`config.mk`:
```
export PLATFORM = ihp-sg13g2
export DESIGN_NAME = hazard_unit
export DESIGN_NICKNAME = d
export VERILOG_FILES = /design/src/rtl/hazard_unit_pkg.sv /design/src/rtl/hazard_scoreboard.sv /design/src/rtl/hazard_unit.sv
export SDC_FILE = /design/constraint.sdc
export NUM_CORES = 1
export LEC_CHECK = 0
export ABC_AREA = 1
export BUFFER_PORTS_ARGS = -buffer_cell sg13g2_buf_2
export CAP_MARGIN = 20
export CORE_MARGIN = 22
export CORE_UTILIZATION = 55
export CTS_CLUSTER_SIZE = 8
export DETAILED_ROUTE_END_ITERATION = 7
export PLACE_DENSITY = 0.88
export SYNTH_ARGS = -nofsm -noshare
export SYNTH_HDL_FRONTEND = slang
export SYNTH_SLANG_ARGS = --single-unit
```
`constraint.sdc`:
```
create_clock -name clock -period 1.2 [get_ports clock]
set_clock_uncertainty 0.2 [all_clocks]
set_input_delay 0.12 -clock clock [delete_from_list [all_inputs] [get_ports clock]]
set_output_delay 0.12 -clock clock [all_outputs]
set_load 0.005 [all_outputs]
```
`src/rtl/hazard_unit_pkg.sv`:
```
// Shared pipeline definitions for the hazard unit: FSM encodings, scoreboard depth
// and the scoreboard entry layout.
package hazard_unit_pkg;

    localparam int SB_DEPTH_FIXED = 3;
    // EX and MEM1 are the only stages whose load data cannot yet be forwarded.
    localparam int FWD_WINDOW = 2;

    typedef enum logic [1:0] {
        ST_RUN      = 2'd0,
        ST_MEM_WAIT = 2'd1,
        ST_FLUSH    = 2'd2
    } hazard_state_e;

    typedef struct packed {
        logic       valid;
        logic [4:0] rd;
        logic       is_load;
    } sb_entry_t;

    // Register x0 is hard-wired to zero, so it can never create a dependency.
    function automatic logic reg_match(input sb_entry_t entry, input logic [4:0] rs,
                                       input logic used);
        return entry.valid && used && (rs != 5'd0) && (entry.rd == rs);
    endfunction

endpackage

```
`src/rtl/hazard_scoreboard.sv`:
```
// In-flight destination tracker (EX, MEM1, MEM2) with decode-operand match logic.
// HAZARD_FORWARDING_EN narrows hazards to loads still in EX or MEM1.
module hazard_scoreboard
    import hazard_unit_pkg::*;
#(
    parameter int DEPTH = SB_DEPTH_FIXED
) (
    input  logic       clock,
    input  logic       reset,
    input  logic       advance,
    input  logic       issue_valid,
    input  logic [4:0] issue_rd,
    input  logic       issue_load,
    input  logic [4:0] id_rs1,
    input  logic       id_rs1_used,
    input  logic [4:0] id_rs2,
    input  logic       id_rs2_used,
    output logic       hazard
);

    sb_entry_t entries [DEPTH];

    // A write to x0 is recorded as a bubble so it can never be matched later.
    always_ff @(posedge clock) begin
        if (reset) begin
            for (int i = 0; i < DEPTH; i++) begin
                entries[i] <= '0;
            end
        end else if (advance) begin
            if (issue_valid && (issue_rd != 5'd0)) begin
                entries[0] <= '{valid: 1'b1, rd: issue_rd, is_load: issue_load};
            end else begin
                entries[0] <= '0;
            end
            for (int i = 1; i < DEPTH; i++) begin
                entries[i] <= entries[i-1];
            end
        end
    end

    always_comb begin
        hazard = 1'b0;
        for (int i = 0; i < DEPTH; i++) begin
            if (reg_match(entries[i], id_rs1, id_rs1_used) ||
                reg_match(entries[i], id_rs2, id_rs2_used)) begin
`ifdef HAZARD_FORWARDING_EN
                if ((i < FWD_WINDOW) && entries[i].is_load) begin
                    hazard = 1'b1;
                end
`else
                hazard = 1'b1;
`endif
            end
        end
    end

endmodule

```
`src/rtl/hazard_unit.sv`:
```
// Pipeline hazard controller: memory-wait / redirect FSM plus scoreboard-driven
// decode stalls. Build option: HAZARD_FORWARDING_EN (load-only hazards in EX/MEM1).
module hazard_unit
    import hazard_unit_pkg::*;
#(
    parameter int CORE     = 0,
    parameter int SB_DEPTH = SB_DEPTH_FIXED
) (
    input  logic       clock,
    input  logic       reset,
    input  logic       id_valid,
    input  logic [4:0] id_rs1,
    input  logic [4:0] id_rs2,
    input  logic [4:0] id_rd,
    input  logic       id_rs1_used,
    input  logic       id_rs2_used,
    input  logic       id_regWrite,
    input  logic       id_memRead,
    input  logic       ex_redirect,
    input  logic       imem_busy,
    input  logic       dmem_busy,
    output logic       stall_front,
    output logic       bubble_ex,
    output logic       flush_front,
    output logic       freeze_all,
    output logic [1:0] state_o
);

    if (SB_DEPTH != SB_DEPTH_FIXED || CORE < 0) begin : g_bad_config
        $error("hazard_unit core %0d: SB_DEPTH must be %0d", CORE, SB_DEPTH_FIXED);
    end

    hazard_state_e state;
    logic          pending_redirect;
    logic          data_hazard;
    logic          redirect_now;
    logic          issue_valid;
    logic          sb_advance;

    hazard_scoreboard #(
        .DEPTH(SB_DEPTH)
    ) u_scoreboard (
        .clock      (clock),
        .reset      (reset),
        .advance    (sb_advance),
        .issue_valid(issue_valid),
        .issue_rd   (id_rd),
        .issue_load (id_memRead),
        .id_rs1     (id_rs1),
        .id_rs1_used(id_rs1_used),
        .id_rs2     (id_rs2),
        .id_rs2_used(id_rs2_used),
        .hazard     (data_hazard)
    );

    // A redirect deferred through MEM_WAIT is not flushed on release; the FLUSH
    // state that follows provides its single squash cycle.
    assign redirect_now = (state == ST_FLUSH) || ex_redirect;

    always_comb begin
        stall_front = 1'b0;
        bubble_ex   = 1'b0;
        flush_front = 1'b0;
        freeze_all  = 1'b0;
        if (!reset) begin
            if (dmem_busy) begin
                freeze_all = 1'b1;
            end else if (redirect_now) begin
                flush_front = 1'b1;
                bubble_ex   = 1'b1;
            end else if (id_valid && data_hazard) begin
                stall_front = 1'b1;
                bubble_ex   = 1'b1;
            end else if (imem_busy) begin
                stall_front = 1'b1;
                bubble_ex   = 1'b1;
            end
        end
    end

    assign issue_valid = id_valid && id_regWrite && !stall_front && !flush_front;
    assign sb_advance  = !freeze_all;
    assign state_o     = reset ? ST_RUN : state;

    // A redirect seen while the data cache is busy is remembered until release.
    always_ff @(posedge clock) begin
        if (reset) begin
            state            <= ST_RUN;
            pending_redirect <= 1'b0;
        end else begin
            case (state)
                ST_RUN: begin
                    if (dmem_busy) begin
                        state <= ST_MEM_WAIT;
                        if (ex_redirect) begin
                            pending_redirect <= 1'b1;
                        end
                    end else if (ex_redirect) begin
                        state <= ST_FLUSH;
                    end
                end
                ST_MEM_WAIT: begin
                    if (dmem_busy) begin
                        if (ex_redirect) begin
                            pending_redirect <= 1'b1;
                        end
                    end else if (pending_redirect || ex_redirect) begin
                        state            <= ST_FLUSH;
                        pending_redirect <= 1'b0;
                    end else begin
                        state <= ST_RUN;
                    end
                end
                ST_FLUSH: begin
                    state <= ST_RUN;
                end
                default: begin
                    state            <= ST_RUN;
                    pending_redirect <= 1'b0;
                end
            endcase
        end
    end

endmodule

```
---- Word-level counts from Yosys, hierarchy flattened ----
Memory sizes are Yosys's and may differ from the RTL's.
Index checks and enable logic that the tools add are counted.
storage, ports and cells
  flip-flop bits (word level) ............. 3
  RAM bits ................................ 21
  bits of input ports ..................... 25
  output and inout bits ................... 6
  word-level logic and storage cells ...... 100
  memories ................................ 1
memory list
  name                  depth  bits a word  read ports  clocked after Yosys merged registers in  wr ports  RTL line                 RTL
  u_scoreboard.entries  3      7            3           0                                        3         hazard_scoreboard.sv:21  sb_entry_t entries [DEPTH];
operators by class
  equal/unequal tests ..................... 12
  mux-type cells .......................... 44
  bitwise logic cells ..................... 5
  reduce and logical (&&, ||, !) cells .... 36
operators by type and width
  cell                  number
  $mux W1               33
  $eq A5 B5 Y1          6
  $mux W7               4
  $logic_and A1 B1 Y1   23
  $reduce_bool A5 Y1    3
  $mux W2               5
  $ne A3 B3 Y1 const B  2
  $logic_or A1 B1 Y1    5
  $ne A2 B2 Y1 const B  2
  $or A1 B1 Y1          4
  $pmux W2 S2           1
  $pmux W1 S3           1
  $reduce_and A3 Y1     1
  $eq A2 B1 Y1 const B  1
  $eq A2 B2 Y1 const B  1
  $logic_not A1 Y1      2
  $logic_not A2 Y1      1
  $reduce_and A2 Y1     1
  $not A1 Y1            1

---- Longest topological paths before layout ----
  depth in word-level cells ............... 22
  depth in mapped cells ................... 13
  mapped depth without buffers ............ 13

---- Hierarchy ----
A second synthesis with hierarchy kept.
unflattened totals
  cell total of the unflattened synthesis .. 205
  area, all modules ....................... 2585.5 um2
modules (own cells, without submodules)
  module             instances  cells each  area an instance (um2)  sequential area each (um2)
  hazard_scoreboard  1          174         2193.6                  881.8
  hazard_unit        1          31          391.9                   147.0

---- Least setup slack after synthesis ----
No wires, ideal clock.
  path kind ............................... flip-flop to output port
  start point ............................. memory u_scoreboard.entries[0][10] (netlist name)
  end point ............................... output stall_front
  arrival ................................. 822 ps
  required time ........................... 880 ps
  path slack .............................. 58 ps
  cell stages (with the launch flop) ...... 12
  buffers on the path ..................... 0
  cell sequence ........................... dfrbpq_1 -> xnor2_1 -> nand2_1 -> nor2_2 -> nand2_1 -> nand2_1 -> nand2_1 -> nand3_1 -> nand2_2 -> nand2_2 -> nand2_2 -> nor2b_2
RTL lines
  what         RTL line                 RTL
  from (decl)  hazard_scoreboard.sv:21
  to (decl)    hazard_unit.sv:22        output logic stall_front,

==> run summary <==
failing checks: setup timing
Die H: 113 microns
routed wl Metal3: 2490 microns
Root Buffer: buf_2
post-synth cell types: 25
# Max-Cap Violations: 0
pwr dens: 376 mW/mm^2
Detailed Route Iter0 Violations: 106
CTS tree: built
Nets: 344
crit path max fanout: 3
hold path depth: 5
Starting Density: 56.4%
Max clock buf depth: 2
R2R depth: 12
Synth area leaders: dfrbpq_1, nand2_1, nor2_1
Ant. Diodes: 0
PnR worst setup slack: -328 ps
vias in the first global route: 1570
clock latency on the worst-skew pair: 210 ps
vias: 1656
reg2reg end: u_scoreboard.entries[0][3]
Max Clock Freq: 655 MHz
clock transition at the registers of the reported paths: 70 ps
top layer in use: Metal5
Crit. End Element: primary output
hold path endpoint: u_scoreboard.entries[0][2]
most frequent cells in the layout: nand2_1, buf_1, buf_2, nor2_1, tiehi
Mean Syn Cell Area: 12.6 sq um
tap cells: 0
Hold Violations, Final: 0
max-fanout violation count: 0
#FFs+latches synth: 21
Reg-to-Reg Start: u_scoreboard.entries[0][15]
core footprint: 0.00470 sq mm
fin area: 0.00369 sq mm
final period utilization: 127%
commonest non-fill, non-tap cell in the layout: nand2_1
RSZ-0062 raised after global routing: yes
hpwl dp: 4600 microns
PortBufs: 29
Least-Margin Pin Slew: 180 ps
initial antenna violation count: 0
VDD IR-drop max: 4.15 mV
Total Wirelength: 6390 microns
Hold Crit Class: in2reg
fin cells: 320
Synth Warn #: 1
Synth Instances: 211
die area: 0.0129 sq mm
fraction of layout cells with a size suffix above 1: 26.3%
Global Route Usage Sum: 7.05%
Metal4 wire length: 445 microns
Critical Path RT: 880 ps
I/O Pins: 31
Antenna Nets Post-Route: 0
critical path type: reg2out
Leak: 0.0816 uW
gpl congestion: 0.538
DP Cell Count: 297
Die Width: 113 microns
status: finished, violations left
post-synthesis sequential area ratio: 38.8%
Metal2 wire length: 3440 microns
First-pass DRT Iterations: 4
minimum clock period: 1530 ps
vias per cell: 5.18
Synth top area share: 38.8%
Slew HR: 92.8%
CTS sink cnt: 21
H-Tree Depth: 2
Worst setup SP type: flip-flop
wire length per cell: 20.0 microns
Hold Startpoint: id_valid
FP Rows: 18
GRT Residual Overflow: 0
overall power: 1380 uW
Final Setup Violations: 8
Filler cells: 238
Synth area leader: dfrbpq_1
CP arrival: 1210 ps
DR DRC count: 0
CTS Buf Count: 5
R2R Setup Slk: -220 ps
Final Max Slew Viols: 0
Post-Syn Area: 0.00265 sq mm
dpl cell area: 0.00333 sq mm
first-pass GRT wire length: 9660 microns
largest net degree at the start of global routing: 9
area grow syn2layout: 38.9%
## final cells by class
class | instances | area, sq um | area share (%)
Timing Repair Buffer | 82 | 760 | 20.6
Multi-Input combinational cell | 161 | 1490 | 40.3
Inverter | 27 | 176 | 4.78
Tie cell | 21 | 152 | 4.14
Clock inverter | 3 | 16.3 | 0.443
Clock buffer | 5 | 45.4 | 1.23
Sequential cell | 21 | 1050 | 28.5
## metal layers
layer / up-vias / GRT usage, %
Metal1: 877 / -
Metal2: 703 / 19.8
Metal3: 74 / 9.50
Metal4: 2 / 0.346
Metal5: - / 0
## repair_timing
item / CTS / global route
resized for setup: 10 / 16
hold buffers: 11 / 2
setup endpoints to repair: 8 / 16
pin swaps: 3 / 6
endpoints found under the hold margin: 9 / 1
setup buffers: 1 / 4
## cell usage after synthesis
library cell,count
xor2_1,6
nand3_1,5
xnor2_1,6
nor3_1,6
nor2_1,28
nor2b_2,1
nand2_2,3
dfrbpq_1,21
nand4_1,7
nor3_2,3
inv_4,3
and2_1,1
nand2_1,59
nor2b_1,4
nand2b_2,1
buf_1,1
a22oi_1,1
nor2_2,5
inv_2,7
inv_1,17
tiehi,1
a21oi_2,1
o21ai_1,20
nand2b_1,1
a21oi_1,3
## where the power goes
part           switching [uW]  internal, uW
sequential               4.01           949
combinational            94.6          83.4
clock                     162          90.9
## critical path: stages (launching register included)
cell,delay (ps)
dfrbpq_2,220
buf_1,70
o21ai_1,60
nor2_1,70
nand3_1,100
nand2_1,70
nand2_2,50
nand3_1,50
nand2_2,60
nand2_2,40
nand2_2,60
nor2b_2,60
buf_2,80
## logic make-up after synthesis
group / synth area share, %
simple gates: 38.6
buf+inv: 6.91
compound gates: 8.82
flops: 38.8
xor+xnor: 6.57
other cells: 0.274
## worst max-delay path by stage
stage,from,endpoint,slack [ps],depth (start not counted)
after floorplan,u_scoreboard.entries[0][10],stall_front,60,11
after global placement,u_scoreboard.entries[0][17],stall_front,-110,12
after detailed placement,u_scoreboard.entries[0][10],stall_front,-150,12
after CTS,u_scoreboard.entries[0][15],stall_front,-340,12
after global routing,u_scoreboard.entries[0][15],stall_front,-460,12
final,u_scoreboard.entries[0][15],stall_front,-330,12
## sequential cells by signal, indices dropped and copies added, names as in the netlist
register and count:
pending_redirect 1, state 2, u_scoreboard.entries 18
## metrics by stage
step | worst slack [ps] | utilization, % | setup TNS [ps] | hold slack, ps
final | -328 | 78.4 | -1660 | 28.0
after global routing | -457 | 78.4 | -2500 | 21.6
after CTS | -336 | 76.7 | -1870 | 5.87
after detailed placement | -154 | 70.8 | -769 | 91.0
after global placement | -110 | 70.8 | -443 | 85.1
after floorplan | 58.2 | - | 0 | -21.9
(Power assumes the default switching activity.)
